`src/rtl/psram_rd_capture_if.sv`:
```
// psram_rd_capture_if: read-data handoff from capture stage (master) to bus/cfg consumer (slave)
interface psram_rd_capture_if;
  logic [63:0] rd_data_o;
  logic        rd_valid_o;
  logic        rd_ready_i;
  logic        rd_short_o;
  logic        err_timeout_o;
  modport master(output rd_data_o, rd_valid_o, rd_short_o, err_timeout_o, input rd_ready_i);
  modport slave(input rd_data_o, rd_valid_o, rd_short_o, err_timeout_o, output rd_ready_i);
endinterface

```
`src/rtl/psram_rd_capture.sv`:
```
// psram_rd_capture: DDR DQS-edge read capture into a 64-bit MSB-first word; PSRAM_RDCAP_TIMEOUT_EN adds an edge timeout
module psram_rd_capture #(
  parameter int SYNC_STAGES = 2,
  parameter int SKIP_EDGES  = 0,
  parameter int TIMEOUT_CYC = 255
) (
  input  logic                      clk_i,
  input  logic                      rst_i,
  input  logic                      cap_start_i,
  input  logic [3:0]                cap_len_i,
  input  logic                      cap_win_i,
  input  logic                      psram_dqs_in_i,
  input  logic [7:0]                psram_io_in_i,
  output logic                      busy_o,
  psram_rd_capture_if.master        bus
);
  typedef enum logic [1:0] {IDLE, ARM, CAPT, DONE} state_t;
  state_t state_q, state_d;
  logic [SYNC_STAGES-1:0]       dqs_s_q;
  logic [SYNC_STAGES-1:0][7:0]  io_s_q;
  logic [3:0]  len_q, len_d, byte_cnt_q, byte_cnt_d;
  logic [1:0]  skip_q, skip_d;
  logic [63:0] data_q, data_d;
  logic        short_q, short_d, err_q, err_d;
  logic        dqs_edge, active, take, store, tmo_hit;
  assign dqs_edge = dqs_s_q[SYNC_STAGES-1] ^ dqs_s_q[SYNC_STAGES-2];
  assign active   = state_q == ARM || state_q == CAPT;
  assign take     = active && cap_win_i && dqs_edge;
  assign store    = take && skip_q == 2'(SKIP_EDGES);
`ifdef PSRAM_RDCAP_TIMEOUT_EN
  logic [15:0] tmo_q, tmo_d;
  assign tmo_d   = (active && !dqs_edge) ? tmo_q + 16'd1 : 16'd0;
  assign tmo_hit = active && !dqs_edge && tmo_q == 16'(TIMEOUT_CYC - 1);
  always_ff @(posedge clk_i)
    tmo_q <= rst_i ? 16'd0 : tmo_d;
`else
  assign tmo_hit = 1'b0;
`endif
  always_comb begin
    state_d    = state_q;
    len_d      = len_q;
    byte_cnt_d = byte_cnt_q;
    skip_d     = skip_q;
    data_d     = data_q;
    short_d    = short_q;
    err_d      = err_q;
    if (state_q == IDLE && cap_start_i) begin
      state_d    = ARM;
      len_d      = (cap_len_i == 4'd0 || cap_len_i > 4'd8) ? 4'd8 : cap_len_i;
      byte_cnt_d = 4'd0;
      skip_d     = 2'd0;
      data_d     = 64'd0;
      short_d    = 1'b0;
      err_d      = 1'b0;
    end
    if (take && !store)
      skip_d = skip_q + 2'd1;
    if (store) begin
      data_d     = data_q | ({io_s_q[SYNC_STAGES-1], 56'd0} >> {byte_cnt_q, 3'd0});
      byte_cnt_d = byte_cnt_q + 4'd1;
    end
    if (state_q == ARM && cap_win_i)
      state_d = CAPT;
    if (state_q == CAPT && !cap_win_i) begin
      state_d = DONE;
      short_d = 1'b1;
    end else if (tmo_hit) begin
      state_d = DONE;
      err_d   = 1'b1;
    end
    if (store && byte_cnt_q + 4'd1 == len_q)
      state_d = DONE;
    if (state_q == DONE && bus.rd_ready_i)
      state_d = IDLE;
  end
  always_ff @(posedge clk_i)
    if (rst_i) begin
      state_q    <= IDLE;
      dqs_s_q    <= '0;
      io_s_q     <= '0;
      len_q      <= 4'd0;
      byte_cnt_q <= 4'd0;
      skip_q     <= 2'd0;
      data_q     <= 64'd0;
      short_q    <= 1'b0;
      err_q      <= 1'b0;
    end else begin
      state_q    <= state_d;
      dqs_s_q    <= {dqs_s_q[SYNC_STAGES-2:0], psram_dqs_in_i};
      io_s_q     <= {io_s_q[SYNC_STAGES-2:0], psram_io_in_i};
      len_q      <= len_d;
      byte_cnt_q <= byte_cnt_d;
      skip_q     <= skip_d;
      data_q     <= data_d;
      short_q    <= short_d;
      err_q      <= err_d;
    end
  assign bus.rd_data_o     = data_q;
  assign bus.rd_valid_o    = state_q == DONE;
  assign bus.rd_short_o    = short_q;
  assign bus.err_timeout_o = err_q;
  assign busy_o            = state_q != IDLE;
endmodule
```
`src/flat_wrapper.sv`:
```
// flat-port wrapper written by rule: the top's interface ports become plain ports
module psram_rd_capture_flat 
#(
  parameter int SYNC_STAGES = 2,
  parameter int SKIP_EDGES  = 0,
  parameter int TIMEOUT_CYC = 255
)
  (clk_i, rst_i, cap_start_i, cap_len_i, cap_win_i, psram_dqs_in_i, psram_io_in_i, busy_o, bus_rd_data_o, bus_rd_valid_o, bus_rd_short_o, bus_err_timeout_o, bus_rd_ready_i);
  psram_rd_capture_if bus_i ();
  input  logic clk_i;
  input  logic rst_i;
  input  logic cap_start_i;
  input  logic [3:0] cap_len_i;
  input  logic cap_win_i;
  input  logic psram_dqs_in_i;
  input  logic [7:0] psram_io_in_i;
  output logic busy_o;
  output wire logic [$bits(bus_i.rd_data_o)-1:0] bus_rd_data_o;
  output wire logic [$bits(bus_i.rd_valid_o)-1:0] bus_rd_valid_o;
  output wire logic [$bits(bus_i.rd_short_o)-1:0] bus_rd_short_o;
  output wire logic [$bits(bus_i.err_timeout_o)-1:0] bus_err_timeout_o;
  input wire logic [$bits(bus_i.rd_ready_i)-1:0] bus_rd_ready_i;
  assign bus_rd_data_o = bus_i.rd_data_o;
  assign bus_rd_valid_o = bus_i.rd_valid_o;
  assign bus_rd_short_o = bus_i.rd_short_o;
  assign bus_err_timeout_o = bus_i.err_timeout_o;
  assign bus_i.rd_ready_i = bus_rd_ready_i;
  psram_rd_capture #(.SYNC_STAGES(SYNC_STAGES), .SKIP_EDGES(SKIP_EDGES), .TIMEOUT_CYC(TIMEOUT_CYC)) u_core (.clk_i(clk_i), .rst_i(rst_i), .cap_start_i(cap_start_i), .cap_len_i(cap_len_i), .cap_win_i(cap_win_i), .psram_dqs_in_i(psram_dqs_in_i), .psram_io_in_i(psram_io_in_i), .busy_o(busy_o), .bus(bus_i));
endmodule
```
`config.mk`:
```
export PLATFORM = asap7
export DESIGN_NAME = psram_rd_capture_flat
export DESIGN_NICKNAME = d
export VERILOG_FILES = /design/src/rtl/psram_rd_capture_if.sv /design/src/rtl/psram_rd_capture.sv /design/src/flat_wrapper.sv
export SDC_FILE = /design/constraint.sdc
export NUM_CORES = 1
export LEC_CHECK = 0
export BUFFER_PORTS_ARGS = -buffer_cell BUFx2_ASAP7_75t_R
export CORE_ASPECT_RATIO = 1.1
export CORE_MARGIN = 3
export CORE_UTILIZATION = 40
export CORNER = BC
export DETAILED_ROUTE_END_ITERATION = 12
export GPL_ROUTABILITY_DRIVEN = 0
export GPL_TIMING_DRIVEN = 1
export PLACE_DENSITY = 0.73
export RECOVER_POWER = 100
export SYNTH_ARGS = -nofsm -noshare
export SYNTH_HDL_FRONTEND = slang
export SYNTH_SLANG_ARGS = --single-unit
```
`constraint.sdc`:
```
# times in ps, capacitances in fF
create_clock -name clk_i -period 220 [get_ports clk_i]
set_input_delay 0 -clock clk_i [delete_from_list [all_inputs] [get_ports clk_i]]
set_output_delay 0 -clock clk_i [all_outputs]
set_load 1 [all_outputs]
```
`asap7_excerpts/config.mk`:
```
# From asap7/config.mk (excerpt)
# A value set with ?= is a default, which the design's own settings replace.
export DONT_USE_CELLS          = *x1p*_ASAP7* *xp*_ASAP7*
export DONT_USE_CELLS          += SDF* ICG*
export MIN_ROUTING_LAYER       ?= M2
export MIN_CLK_ROUTING_LAYER   ?= M4
export MAX_ROUTING_LAYER       ?= M7
```
`asap7_excerpts/tech.lef`:
```
# From asap7/lef/asap7_tech_1x_201209.lef (excerpt)
LAYER M1
  TYPE ROUTING ;
  DIRECTION VERTICAL ;
  PITCH 0.036 ;
  WIDTH 0.018 ;
END M1
LAYER M2
  TYPE ROUTING ;
  DIRECTION HORIZONTAL ;
  WIDTH 0.018 ;
  PITCH 0.045 0.036 ;
END M2
LAYER M3
  TYPE ROUTING ;
  DIRECTION VERTICAL ;
  PITCH 0.036 ;
  WIDTH 0.018 ;
END M3
LAYER M4
  TYPE ROUTING ;
  DIRECTION HORIZONTAL ;
  PITCH 0.048 ;
  WIDTH 0.024 ;
END M4
LAYER M5
  TYPE ROUTING ;
  DIRECTION VERTICAL ;
  PITCH 0.048 ;
  WIDTH 0.024 ;
END M5
LAYER M6
  TYPE ROUTING ;
  DIRECTION HORIZONTAL ;
  PITCH 0.064 ;
  WIDTH 0.032 ;
END M6
LAYER M7
  TYPE ROUTING ;
  DIRECTION VERTICAL ;
  PITCH 0.064 ;
  WIDTH 0.032 ;
  TYPE ROUTING ;
  DIRECTION VERTICAL ;
END M7
# From asap7/lef/asap7sc7p5t_28_R_1x_220121a.lef (excerpt)
SITE asap7sc7p5t
  CLASS CORE ;
  SIZE 0.054 BY 0.270 ;
END asap7sc7p5t
```
`asap7_excerpts/setRC.tcl`:
```
# From asap7/setRC.tcl (excerpt)
# kohm/um and fF/um, for estimates until the routed wires are extracted.
set_layer_rc -layer M2 -resistance 4.62311E-02 -capacitance 1.84542E-01
set_layer_rc -layer M3 -resistance 3.63251E-02 -capacitance 1.53955E-01
set_layer_rc -layer M4 -resistance 2.03083E-02 -capacitance 1.89434E-01
set_layer_rc -layer M5 -resistance 1.93005E-02 -capacitance 1.71593E-01
set_layer_rc -layer M6 -resistance 1.18619E-02 -capacitance 1.76146E-01
set_layer_rc -layer M7 -resistance 1.25311E-02 -capacitance 1.47030E-01
set_wire_rc -signal -resistance 3.23151E-02 -capacitance 1.73323E-01
set_wire_rc -clock -resistance 5.13971E-02 -capacitance 1.44549E-01
```
`asap7_excerpts/cells.lib`:
```
/* Excerpt of the cell library that the flow read, with its values unchanged. Cells: for some kinds
   of gate, the type with the most total area after synthesis (run 1). Some cells of the worst setup
   path after synthesis (run 1) are included. Some of that path's arcs have their delay table, with
   only the index points near the path's slews and loads. Of an arc's conditions, only those that
   set its delay on the path are kept. All files have the units and conditions of the first.
   Everything else is left out. */
/* asap7/lib/NLDM/asap7sc7p5t_INVBUF_RVT_FF_nldm_220122.lib.gz */
library (asap7sc7p5t_INVBUF_RVT_FF_nldm_211120) {
  delay_model : table_lookup;
  capacitive_load_unit (1,ff);
  leakage_power_unit : "1pW";
  time_unit : "1ps";
  voltage_unit : "1V";
  input_threshold_pct_fall : 50;
  input_threshold_pct_rise : 50;
  nom_temperature : 0;
  nom_voltage : 0.77;
  output_threshold_pct_fall : 50;
  output_threshold_pct_rise : 50;
  slew_lower_threshold_pct_fall : 10;
  slew_lower_threshold_pct_rise : 10;
  slew_upper_threshold_pct_fall : 90;
  slew_upper_threshold_pct_rise : 90;
  operating_conditions (PVT_0P77V_0C) {
    process : 1;
    temperature : 0;
    voltage : 0.77;
  }
  lu_table_template (delay_template_7x7_x1) {
    variable_1 : input_net_transition;
    variable_2 : total_output_net_capacitance;
  }
  cell (BUFx12f_ASAP7_75t_R) {
    area : 0.26244;
    pin (Y) {
      direction : output;
      function : "A";
      timing () {
        related_pin : "A";
        timing_sense : positive_unate;
        timing_type : combinational;
        cell_fall (delay_template_7x7_x1) {
          index_1 ("20, 40, 80");
          index_2 ("5.76, 11.52");
          values ( \
            "16.8647, 18.6264", \
            "21.2243, 23.0763", \
            "27.3667, 29.3252" \
          );
        }
      }
    }
    pin (A) {
      direction : input;
      capacitance : 2.60175;
    }
  }
  cell (INVx1_ASAP7_75t_R) {
    area : 0.04374;
    leakage_power () {
      value : 32.6162;
    }
    pin (Y) {
      direction : output;
      function : "!A";
    }
    pin (A) {
      direction : input;
      capacitance : 0.683716;
    }
  }
}
/* asap7/lib/NLDM/asap7sc7p5t_OA_RVT_FF_nldm_211120.lib.gz */
library (asap7sc7p5t_OA_RVT_FF_nldm_211120) {
  lu_table_template (delay_template_7x7_x1) {
    variable_1 : input_net_transition;
    variable_2 : total_output_net_capacitance;
  }
  cell (OAI22x1_ASAP7_75t_R) {
    area : 0.1458;
    leakage_power () {
      value : 120.078;
    }
    pin (Y) {
      direction : output;
      function : "(!A1 * !A2) + (!B1 * !B2)";
      timing () {
        related_pin : "B2";
        timing_sense : negative_unate;
        timing_type : combinational;
        when : "(A1 * A2 * !B1)";
        cell_rise (delay_template_7x7_x1) {
          index_1 ("5, 10, 20");
          index_2 ("0.72, 1.44");
          values ( \
            "9.09198, 10.9648", \
            "10.5679, 12.4544", \
            "13.3828, 15.5821" \
          );
        }
      }
    }
    pin (A1) {
      direction : input;
      capacitance : 1.19764;
    }
    pin (A2) {
      direction : input;
      capacitance : 1.33519;
    }
    pin (B1) {
      direction : input;
      capacitance : 1.10439;
    }
    pin (B2) {
      direction : input;
      capacitance : 1.24926;
    }
  }
}
/* asap7/lib/NLDM/asap7sc7p5t_SIMPLE_RVT_FF_nldm_211120.lib.gz */
library (asap7sc7p5t_SIMPLE_RVT_FF_nldm_250407) {
  lu_table_template (delay_template_7x7) {
    variable_1 : input_net_transition;
    variable_2 : total_output_net_capacitance;
  }
  cell (AND2x4_ASAP7_75t_R) {
    area : 0.1458;
    cell_leakage_power : 182.783;
    leakage_power () {
      value : 182.783;
    }
    pin (Y) {
      direction : output;
      function : "(A * B)";
    }
    pin (A) {
      direction : input;
      capacitance : 1.12829;
    }
    pin (B) {
      direction : input;
      capacitance : 1.0873;
    }
  }
  cell (XNOR2x1_ASAP7_75t_R) {
    area : 0.17496;
    pin (Y) {
      direction : output;
      function : "(A * B) + (!A * !B)";
      timing () {
        related_pin : "A";
        timing_sense : positive_unate;
        timing_type : combinational;
        when : "B";
        cell_fall (delay_template_7x7) {
          index_1 ("5, 10, 20");
          index_2 ("5.76, 11.52");
          values ( \
            "23.2657, 34.5973", \
            "24.8991, 36.2777", \
            "27.699, 39.0877" \
          );
        }
      }
    }
    pin (A) {
      direction : input;
      capacitance : 1.68122;
    }
    pin (B) {
      direction : input;
      capacitance : 1.69924;
    }
  }
}
/* asap7/lib/NLDM/asap7sc7p5t_SEQ_RVT_FF_nldm_220123.lib */
library (asap7sc7p5t_SEQ_RVT_FF_nldm_220123) {
  lu_table_template (delay_template_7x7) {
    variable_1 : input_net_transition;
    variable_2 : total_output_net_capacitance;
  }
  cell (DFFHQNx1_ASAP7_75t_R) {
    area : 0.2916;
    leakage_power () {
      value : 150.698;
    }
    pin (QN) {
      direction : output;
      function : "IQN";
      timing () {
        related_pin : "CLK";
        timing_sense : non_unate;
        timing_type : rising_edge;
        cell_fall (delay_template_7x7) {
          index_1 ("5, 10, 20");
          index_2 ("0.72, 1.44, 2.88, 5.76");
          values ( \
            "32.221, 35.789, 41.5655, 50.4255", \
            "33.746, 37.3171, 43.095, 51.954", \
            "36.461, 40.0331, 45.8049, 54.6668" \
          );
        }
      }
    }
    pin (CLK) {
      direction : input;
      capacitance : 0.52201;
    }
    pin (D) {
      direction : input;
      capacitance : 0.62135;
    }
    ff (IQN,IQNN) {
      clocked_on : "CLK";
      next_state : "!D";
    }
  }
}
```
**After elaboration in Yosys (flattened, before gate mapping)**

Cells that the tools add are included.

- Bits in registers: 95
- Input bits: 18
- Output and inout bits: 68
- Word-level logic and storage cells: 54

- $add $sub $neg: 2
- Magnitude comparators: 1
- Equal/unequal tests: 4
- Shift operators: 1
- Mux-type cells: 13
- Bitwise gates (word level): 2
- Reduce and logical (&&, ||, !) cells: 22

Operator list:

| cell | count |
|---|---|
| 64-bit 2-to-1 mux | 2 |
| 64-bit bitwise OR | 1 |
| 64-bit by 7-bit >> shifter with 64-bit output | 1 |
| 2-bit 2-to-1 mux | 6 |
| 4-bit 2-to-1 mux | 3 |
| 1-bit logical AND | 9 |
| 2-bit nonzero test | 4 |
| 4-bit by 1-bit adder with 4-bit output, second input constant | 1 |
| 2-bit equality test, second input constant | 2 |
| 4-bit equality test | 1 |
| 4-bit greater-than comparator, second input constant | 1 |
| 2-bit zero test | 2 |
| 4-bit zero test | 1 |
| 4-bit nonzero test | 1 |
| 2-bit by 1-bit adder with 2-bit output, second input constant | 1 |
| 2-bit by 1-bit equality test with 1-bit output, second input constant | 1 |
| 1-bit zero test | 2 |
| 1-bit logical OR | 2 |
| 1-bit 2-to-1 mux | 2 |
| 2-bit OR reduction | 1 |
| 1-bit XOR | 1 |

**Logic depth before layout (Yosys ltp)**

Gate-level depths: netlist (run 1).

- Word-level depth: 8
- Gate-level depth with buffers: 7
- Mapped depth without buffers: 4

**Worst setup path before layout (run 1)**

No wires, ideal clock.

- Path kind: flip-flop to flip-flop
- From: register u_core.state_q[1]
- To: register u_core.data_q[63], in the netlist u_core.bus.rd_data_o[63]
- Library setup time: 14.9 ps
- Arrival time: 160.6 ps
- Required time: 205.1 ps
- Path slack: 44.4 ps
- Stages on the path, launching flop included: 7
- Path buffers: 2
- Period minus slack after synthesis: 175.6 ps
- Cell sequence: DFFHQNx1 BUFx12f XNOR2x1 OR4x1 BUFx6f OAI22x1 AND2x4

- Longest elaborated chain between the ends: 6
- Elaborated cells on any way between the ends: 10
- Classes of those cells: 2 x eq/ne; 1 x mux; 7 x reduce/logical

Ends and longest elaborated chain:

| what | RTL line | RTL |
|---|---|---|
| from (decl) | psram_rd_capture.sv:18 | `state_t state_q, state_d;` |
| from (signal assigned) | psram_rd_capture.sv:88 | `state_q <= state_d;` |
| 2-bit by 1-bit equality test with 1-bit output / 2-bit equality test (equally long branches) | psram_rd_capture.sv:27 | `assign active = state_q == ARM \|\| state_q == CAPT;` |
| 1-bit logical OR | psram_rd_capture.sv:27 |  |
| 1-bit logical AND (2 in a row) | psram_rd_capture.sv:28 | `assign take = active && cap_win_i && dqs_edge;` |
| 1-bit logical AND | psram_rd_capture.sv:29 | `assign store = take && skip_q == 2'(SKIP_EDGES);` |
| 64-bit 2-to-1 mux / 2-bit nonzero test (equally long branches) | -- |  |
| to (signal assigned) | psram_rd_capture.sv:94 | `data_q <= data_d;` |
| to (decl) | psram_rd_capture.sv:23 | `logic [63:0] data_q, data_d;` |

Parallel ways exist; a longest one is shown, timed or not.
A chain may end at the register's enable or synchronous reset.

**Worst setup path after layout (run 1)**

- From: register u_core.state_q[1]
- To: register u_core.data_q[12], in the netlist u_core.bus.rd_data_o[12]

Same word-level chain as after synthesis.

**Use of the excerpt's cells after synthesis (run 1)**

Cells by type:

| cell type | count | area of all instances (um^2) |
|---|---|---|
| DFFHQNx1 | 95 | 27.702 |
| AND2x4 | 64 | 9.331 |
| OAI22x1 | 64 | 9.331 |
| INVx1 | 73 | 3.193 |
| XNOR2x1 | 2 | 0.350 |
| BUFx12f | 1 | 0.262 |
| other types (29) | 144 | 15.076 |
| all cells | 443 | 65.246 |

**Slew, load and delay along the worst setup path after synthesis (run 1)**

No wires, ideal clock.

- Path kind: flip-flop to flip-flop
- Clock arrival at the launching flip-flop: 0.0 ps

Arc by arc:

| cell type | arc | edges | input slew (ps) | fanout | output load (fF) | cell delay (ps) |
|---|---|---|---|---|---|---|
| DFFHQNx1 | CLK -> QN | rise -> fall | 0.0 | 1 | 2.60 | 38.9 |
| BUFx12f | A -> Y | fall -> fall | 23.3 | 10 | 11.44 | 19.3 |
| XNOR2x1 | A -> Y | fall -> fall | 9.8 | 10 | 6.14 | 25.6 |
| OR4x1 | B -> Y | fall -> fall | 34.0 | 1 | 1.33 | 32.0 |
| BUFx6f | A -> Y | fall -> fall | 13.6 | 8 | 9.09 | 17.7 |
| OAI22x1 | B2 -> Y | fall -> rise | 11.2 | 1 | 1.09 | 11.9 |
| AND2x4 | B -> Y | rise -> rise | 16.6 | 1 | 0.62 | 15.3 |

- Arrival time: 160.7 ps
- Required time: 205.1 ps
- Path slack: 44.4 ps

==> results of run 1 <==
power by group through the flow:
stage | Sequential, W | Combinational [W] | Clock, W
floorplan | 0.000688 | 0.000121 | 0
global placement | 0.000690 | 0.000125 | 0
detailed placement | 0.000690 | 0.000126 | 0
CTS | 0.000664 | 0.000151 | 0.000387
global route | 0.000664 | 0.000153 | 0.000407
finish | 0.000664 | 0.000147 | 0.000382
kinds of logic (layout without fill, tap and decap cells):
kind of cell	Yosys count	in the layout	synth area share [%]
compound gates	89	89	18.5
xor+xnor	9	9	2.28
simple gates	133	133	24.4
flops	95	95	42.5
other cells	1	1	0.0670
buf+inv	116	249	12.3
layout by cell type, fill, tap and decap left out, drive strengths merged:
master	count
AND2	77
AND3	6
AND4	1
AND5	2
AO21	6
AO32	1
AOI21	8
AOI211	1
BUF	173
DFFHQN	95
INV	76
NAND2	6
NAND3	2
NOR2	15
OA21	4
OA211	1
OAI21	4
OAI22	64
OR2	2
OR3	11
OR4	11
TIELO	1
XNOR2	5
XOR2	4
layer usage:
metal	track usage [%]	part of all wire, %	vias to the layer above
M4	3.09	12	47
M5	1.21	2.4	0
M1	-	-	1672
M6	0	0	0
M7	0	0	-
M2	9.85	37	2226
M3	9.83	49	175
synth_stat cells, types with 8 or more instances:
cell / n / area share [%]
OAI22x1: 64 / 14
BUFx2: 16 / 1.8
AND2x2: 13 / 1.7
INVx1: 73 / 4.9
NOR2x1: 15 / 2.0
DFFHQNx1: 95 / 42
AND2x4: 64 / 14
OR4x1: 11 / 1.7
OR3x1: 11 / 1.5
BUFx6f: 16 / 3.6
AOI21x1: 8 / 1.4
layout make-up:
cell class                      instances  share of cell area (%)
Inverter                               74                    4.23
Timing Repair Buffer                  159                    15.4
Clock inverter                          2                   0.190
Multi-Input combinational cell        231                    38.3
Tie cell                                1                  0.0571
Sequential cell                        95                    36.2
Tap cell                               96                    3.66
Clock buffer                           14                    2.00
sequential cells by signal (all words and copies together) (netlist names):
name                   count
u_core.bus.rd_data_o      64
u_core.io_s_q             16
u_core.byte_cnt_q          4
u_core.len_q               4
u_core.dqs_s_q             2
u_core.skip_q              2
u_core.state_q             2
u_core.bus.rd_short_o      1
worst max-delay path, delay by kind of cell (launching register included):
| family | cells | cell delay, ps |
|---|---|---|
| DFF | 1 | 44 |
| buffers and inverters | 2 | 71 |
| AOI/OAI and AO/OA | 1 | 17 |
| and+or+nand+nor | 2 | 65 |
repair_timing:
item,in CTS,in global routing
hold buffers,65,0
endpoints found under the hold margin,30,0
gates resized for setup,0,0
through the flow:
step,total power [W],cell area [um^2],utilization [%]
after floorplan,0.000809,65.2,-
after global placement,0.000815,70.6,44.8
after detailed placement,0.000816,70.6,44.8
after CTS,0.00120,77.0,48.9
after global routing,0.00122,76.6,48.6
final,0.00119,76.6,48.6
worst max-delay path by stage:
stage                 startpoint                  endpoint  slack [ps]  cells after the start
3_5_place_dp   u_core.dqs_s_q[0]  u_core.bus.rd_data_o[55]          20                      4
5_1_grt        u_core.state_q[1]  u_core.bus.rd_data_o[14]           9                      5
3_3_place_gp   u_core.dqs_s_q[0]  u_core.bus.rd_data_o[63]          21                      4
6_report       u_core.state_q[1]  u_core.bus.rd_data_o[12]          13                      5
2_1_floorplan  u_core.state_q[1]  u_core.bus.rd_data_o[63]          44                      6
4_1_cts        u_core.dqs_s_q[0]  u_core.bus.rd_data_o[55]          21                      4
==> impl_results.md, run 1 <==
- Area occupied by multi-input gates: 29.3 um^2
- Power Density: 15,600 mW/mm^2
- FF-to-FF path depth: 5
- Slowest CP cell: AND3x2
- Hold Crit Class: input pin to register
- Seq/Total Area, Yosys: 42.5%
- Status: finished clean
- RSZ-0062 raised after global routing: no
- Min-Delay Startpoint: cap_start_i
- YS warnings: 1
- Initial Util: 41.4%
- Max Clock Freq: 4.83 GHz
- Post-synth ARST share: 0%
- Final period util: 94.0%
- CTS Sinks: 95
- Leakage: 48.3 nW
- Period minus WS final: 207 ps
- Setup Crit Path Kind: register to register
- Vias: 4,120
- Layout Cells excl Fill: 672
- Clock slew at reported path FFs: 20 ps
- Switching pwr: 0.000312 W
- Nets@finish: 589
- Post-CTS setup repair buffer count: 0
- Avg Cell Area, Syn: 0.147 um^2
- Vias in the first global route: 4,098
- MaxCap Viol Count: 0
- Peak supply drop: 4090 uV
- M4 WL: 165 um
- Worst EP arrival: 254 ps
- Endpoints failing hold: 0
- DRC viols: 0
- TritonRoute pass-1 iters: 3
- Max-slew violations: 0
- Worst setup EP type: register
- Sequential Area: 27.7 um^2
- First-pass GRT wire length: 2.21 mm
- Final wirelength: 1.42 mm
- Synth-to-Final Area Change: 17.4%
- Startpoint types: register
- Synthesized area: 65.2 um^2
- Pre-CTS setup slack: 19.7 ps
- Critical Path Max Stage Delay: 48 ps
- Rows: 48
- Clock network fraction of design power: 32.1%
- Largest net degree at the start of global routing: 47
- Int Power: 0.000881 W
- Share of layout cells above drive strength 1: 46.2%
- CTS tree: done
- Hold EP: u_core.state_q[0]
- Clk root buf: BUFx4
- Setup_tns: 0 ps
- Reg2Reg Launch Point: u_core.state_q[1]
- Core Box Area: 157 um^2
- Deepest level of the CTS H-tree: 3
- Total Routing Usage GR: 4.92%
- Residual overflow from global routing: 0
- Number of port buffers: 84
- Synth Flop Type: DFFHQNx1
- Worst R2R End: u_core.bus.rd_data_o[12]
- Die H: 19.4 um
- FILL cells: 809
- Clock Path Buffers: 2
- Register bit total from synthesis: 95
- CTS Buf Count: 9
- Worst hold stages: 5
- Diode count: 0
- Cell variety after synth: 35
- Worst-path maximum fanout: 17
- Skew-Pair Late Insertion Delay: 49 ps
- Worst path cell trace: BUFx2 > AND3x2 > BUFx3 > OAI22x1 > AND2x4
- Sw Ratio: 26.1%
- Drt via density: 6.13
- Worst hold slack: 3.51 ps
- Slew Limit Headroom: 37.6%
- Worst-Margin Slew: 200 ps
- Wire per inst: 2.11 um
- Chip width: 18.2 um
- Routed length on M2: 521 um
- Post-DRT Antenna Nets: 0
- Combinational power share: 12.3%
- Critical Path RT: 267 ps
- Placed Cells: 591
- Syn Nets: 461
- Drt initial violations: 83
- WL M3: 696 um
- Reg power frac: 55.6%
- R2R Setup Slk: 13 ps
- # setup viols final: 0
- DP HPWL: 1.04 mm
- Clock Skews: 2.84 ps
- Post-Syn Instances: 443
- Io pins: 86
- Final WS setup: 13.1 ps
- Full die area: 353 um^2
No activity file was read; power rests on OpenSTA's default activity.
==> inputs of run 2 (changes only) <==
Settings changed: CELL_PAD_IN_SITES_DETAIL_PLACEMENT set to 1, CELL_PAD_IN_SITES_GLOBAL_PLACEMENT set to 1, PLACE_DENSITY 0.73 to 0.84.
==> impl_results.md, run 2 (same netlist as run 1, synthesis figures left out) <==
- Status: finished clean
- Clock network fraction of design power: 28.9%
- Slowest CP cell: AND3x2
- Post-DRT Antenna Nets: 0
- Gr busiest metal: M3
- Worst hold stages: 5
- Number of flip-flops in the largest register: 64
- Final period util: 94.9%
- Synth-to-Final Area Change: 17.7%
- Worst EP arrival: 256 ps
- Most frequent cells in the layout: BUFx2, DFFHQNx1, INVx1
- Grt M2 use: 9.81%
- Initial Util: 41.4%
- Placed Cells: 593
- Power Density: 15,000 mW/mm^2
- DP HPWL: 1.10 mm
- Min-Delay Startpoint: cap_win_i
- Skew-Pair Late Insertion Delay: 49 ps
- Worst-Margin Slew: 85.7 ps
- Nets@finish: 590
- Rows: 48
- Reg2Reg Launch Point: u_core.state_q[1]
- Peak supply drop: 3870 uV
- Clock Skews: 3.46 ps
- Total Routing Usage GR: 5.25%
- Hold EP: u_core.skip_q[1]
- Setup Crit Path Kind: register to register
- Full die area: 353 um^2
- First-pass GRT wire length: 2.31 mm
- CTS Sinks: 95
- Worst-path maximum fanout: 32
- Combinational power share: 13.4%
- R2R Setup Slk: 11 ps
- Leakage: 48.6 nW
- FF-to-FF path depth: 5
- Core Box Area: 157 um^2
- Share of layout cells above drive strength 1: 46.2%
- Int Power: 0.000848 W
- Final wirelength: 1.53 mm
- Post-CTS setup repair buffer count: 0
- Max Clock Freq: 4.79 GHz
- Worst setup EP type: register
- Wire per inst: 2.28 um
- Critical Path Max Stage Delay: 46 ps
- Layout Cells excl Fill: 670
- Die H: 19.4 um
- # setup viols final: 0
- Endpoints failing hold: 0
- TritonRoute pass-1 iters: 2
- Tot Pwr: 0.00115 W
- Clk root buf: BUFx4
- Worst hold slack: 3.56 ps
- Setup_tns: 0 ps
- Clock slew at reported path FFs: 20 ps
- DRC viols: 0
- Number of port buffers: 84
- Deepest level of the CTS H-tree: 3
- Reg power frac: 57.7%
- Vias in the first global route: 4,159
- Largest net degree at the start of global routing: 33
- Routing usage on M3: 10.9%
- Most common cell after layout, fill and taps aside: BUFx2
- Drt via density: 6.23
- Vias: 4,171
- Critical Path RT: 268 ps
- CTS Buf Count: 9
- RSZ-0062 raised after global routing: no
- Sw Ratio: 26.3%
- Switching pwr: 0.000303 W
- MaxCap Viol Count: 0
- Clock Path Buffers: 2
- Final core occ: 48.8%
- Startpoint types: register
- Slew Limit Headroom: 73.2%
- GR Util M4: 2.72%
- Max-slew violations: 0
- Worst path cell trace: BUFx2 > AND3x2 > BUFx24 > OAI22x1 > AND2x4
- Period minus WS final: 209 ps
- Drt initial violations: 102
- Worst R2R End: u_core.bus.rd_data_o[57]
- Chip width: 18.2 um
- Hold Crit Class: input pin to register
- CTS tree: done
- Residual overflow from global routing: 0
- Diode count: 0
- Io pins: 86
-- run 2: layout make-up --
class	count	area (um^2)
fillers	996	80.7
multi-input cells	231	29.5
clock buffers	12	1.22
well taps	96	2.80
inverters	74	3.24
repair buffers	160	12.2
clock inverters	1	0.0729
tie cells	1	0.0437
flip-flops and latches	95	27.7
-- run 2: worst max path at each step --
stage	start	to	slack [ps]	depth (start not counted)
6_report	u_core.state_q[1]	u_core.bus.rd_data_o[57]	11	5
5_1_grt	u_core.state_q[1]	u_core.bus.rd_data_o[54]	12	5
4_1_cts	u_core.state_q[0]	u_core.bus.rd_data_o[62]	18	4
3_5_place_dp	u_core.state_q[0]	u_core.bus.rd_data_o[62]	15	4
3_3_place_gp	u_core.state_q[0]	u_core.bus.rd_data_o[62]	17	4
2_1_floorplan	u_core.state_q[1]	u_core.bus.rd_data_o[63]	44	6
-- run 2: critical path, delay by kind of cell, from the launching register on --
kind / cells / cell delay (ps)
flops: 1 / 45
simple gates: 2 / 63
buf+inv: 2 / 60
compound gates: 1 / 17
-- run 2: what timing repair did --
| action | CTS | global route |
|---|---|---|
| endpoints found under the hold margin | 30 | 0 |
| hold buffers | 64 | 0 |
| endpoints found under the setup margin | 0 | 0 |
| gates resized for setup | 0 | 0 |
-- run 2: power by group through the flow --
stage / registers (W) / logic (W) / clock network [W]
after global routing: 0.000664 / 0.000161 / 0.000356
after global placement: 0.000690 / 0.000128 / 0
after floorplan: 0.000688 / 0.000121 / 0
final: 0.000664 / 0.000154 / 0.000332
after detailed placement: 0.000690 / 0.000130 / 0
after CTS: 0.000665 / 0.000154 / 0.000336
-- run 2: per-layer routing --
metal	routed length [um]	share of wire, %
M7	0	0
M6	0	0
M5	81	5.3
M4	136	8.9
M3	784	51
M2	528	35
-- run 2: through the flow --
step                instance area (um^2)  setup WS, ps
floorplan                           65.2          44.4
global placement                    70.9          16.6
detailed placement                  70.9          15.1
CTS                                 76.9          17.6
global route                        76.8          12.2
finish                              76.8          11.3
==> inputs of run 3 (changes only) <==
Settings changed: ABC_AREA set to 1, PLACE_DENSITY 0.84 to 0.85.
==> impl_results.md, run 3 <==
- # setup viols final: 0
- Final period util: 93.0%
- Worst R2R End: u_core.bus.rd_data_o[60]
- Syn Nets: 562
- Endpoints failing hold: 0
- Vias in the first global route: 5,090
- DRC viols: 0
- Worst-Margin Slew: 154 ps
- Most frequent cells in the layout: BUFx2, NAND2x1, DFFHQNx1
- YS warnings: 1
- MaxCap Viol Count: 0
- Power Density: 15,600 mW/mm^2
- TritonRoute pass-1 iters: 4
- Max Clock Freq: 4.89 GHz
- Share of the synthesized area in the top cell type: 39.6%
- Most frequent cell after synthesis: NAND2x1
- Rows: 50
- Peak supply drop: 4720 uV
- Period minus WS final: 205 ps
- Most common cell after layout, fill and taps aside: BUFx2
- Seq/Total Area, Yosys: 39.6%
- Final wirelength: 1.78 mm
- Post-DRT Antenna Nets: 0
- Layout Cells excl Fill: 787
- Avg Cell Area, Syn: 0.128 um^2
- Slew Limit Headroom: 51.8%
- M4 WL: 161 um
- Worst EP arrival: 243 ps
- WL M3: 895 um
- Worst-path maximum fanout: 20
- Top post-synthesis cells by area: DFFHQNx1, AOI211x1, NAND2x1
- Io pins: 86
- DP HPWL: 1.29 mm
- CTS Buf Count: 9
- Initial Util: 41.3%
- Commonest cells post-synth: NAND2x1, DFFHQNx1, INVx1
- Wire per inst: 2.26 um
- Setup_tns: 0 ps
- RSZ-0062 raised after global routing: no
- Largest net degree at the start of global routing: 41
- Critical Path RT: 258 ps
- Crit path launch: u_core.state_q[1]
- Startpoint types: register
- Total Routing Usage GR: 5.89%
- Synthesized area: 69.9 um^2
- Drt initial violations: 53
- FF-to-FF path depth: 6
- Synth Flop Type: DFFHQNx1
- Synth-to-Final Area Change: 20.5%
- Post-CTS setup repair buffer count: 0
- Critical Path Sink: u_core.bus.rd_data_o[60]
- Die H: 19.9 um
- Register bit total from synthesis: 95
- Number of flip-flops in the largest register: 64
- Post-synth ARST share: 0%
- Post-Syn Instances: 544
- R2R Setup Slk: 15 ps
- Skew-Pair Late Insertion Delay: 51 ps
- Nets@finish: 700
- Final core occ: 49.8%
- Status: finished clean
- CTS Sinks: 95
- Routed length on M2: 652 um
- First-pass GRT wire length: 2.74 mm
- Core Box Area: 169 um^2
- Vias: 4,979
- Drt via density: 6.33
- Diode count: 0
- Number of port buffers: 84
- Leakage: 52.0 nW
- Hold Crit Class: input pin to register
- Leading area contributor after synthesis: DFFHQNx1
- Deepest level of the CTS H-tree: 3
- Clock Skews: 3.70 ps
- Placed Cells: 709
- FILL cells: 1,156
- Share of layout cells above drive strength 1: 38.7%
- Worst setup EP type: register
- Clock Path Buffers: 2
- # hold bufs at CTS: 62
- Clock slew at reported path FFs: 23 ps
- Residual overflow from global routing: 0
- Reg2Reg Launch Point: u_core.state_q[1]
- Chip width: 18.6 um
- Setup Crit Path Kind: register to register
- Tot Pwr: 0.00131 W
- Cell variety after synth: 27
- Max-slew violations: 0
- Worst hold slack: 4.48 ps
- # resized after CTS: 0
- CTS tree: done
- Clk root buf: BUFx4
- Full die area: 369 um^2
==> run 3: cell types whose count changed in the layout (fill, tap and decap cells not counted), moves of 21 or more <==
cell,change
NAND2x1,+93
AND2x4,-64
OAI22x1,-64
AOI211x1,+55
OA21x2,+52
AO21x1,+21
==> run 3: logic make-up after synthesis <==
logic type,Yosys count,synth area share [%]
simple gates,160,21.1
xor+xnor,2,0.459
compound gates,155,28.3
flops,95,39.6
other cells,1,0.0626
buf+inv,131,10.4
==> run 3: through the flow <==
stage / instance area [um^2] / worst slack (ps)
floorplan: 69.9 / 47.0
detailed placement: 77.5 / 28.3
global route: 84.2 / 7.52
global placement: 77.5 / 33.7
finish: 84.2 / 15.5
CTS: 84.4 / 19.0
==> run 3: worst min path at each step <==
stage	startpoint	to	slack, ps	depth (start not counted)
floorplan	psram_dqs_in_i	u_core.dqs_s_q[0]	2	1
global placement	psram_io_in_i[7]	u_core.io_s_q[7]	14	2
detailed placement	psram_io_in_i[4]	u_core.io_s_q[4]	14	2
CTS	cap_len_i[1]	u_core.len_q[3]	0.9	6
global route	cap_len_i[1]	u_core.len_q[3]	2	6
finish	cap_len_i[1]	u_core.len_q[3]	4	6
==> run 3: layer usage <==
layer / part of all wire, % / track usage, %
M7: 0 / 0
M6: 0 / 0
M5: 3.7 / 1.77
M4: 9.1 / 2.63
M3: 50 / 12.6
M2: 37 / 11.5
==> run 3: worst max-delay path, cell delays in order (launching register included) <==
cell,delay (ps)
DFFHQNx1,50
NAND2x1,29
NOR2x2,25
INVx3,18
BUFx3,35
NAND2x1,12
AOI211x1,12
==> run 3: final cells by class <==
type	count	area (um^2)	share of cell area (%)
clock buffer	11	1.59	1.89
clock inverter	5	0.758	0.900
inverter	99	4.45	5.28
multi-input combinational	317	34.8	41.3
sequential	95	27.7	32.9
tap	100	2.92	3.46
tie	1	0.0437	0.0519
timing repair buffer	159	12.0	14.2
==> run 3: power by group <==
part	switching, W	internal [W]	total [W]
clock	0.000255	0.000210	0.000465
sequential	0.0000100	0.000659	0.000669
combinational	0.000109	0.0000679	0.000177
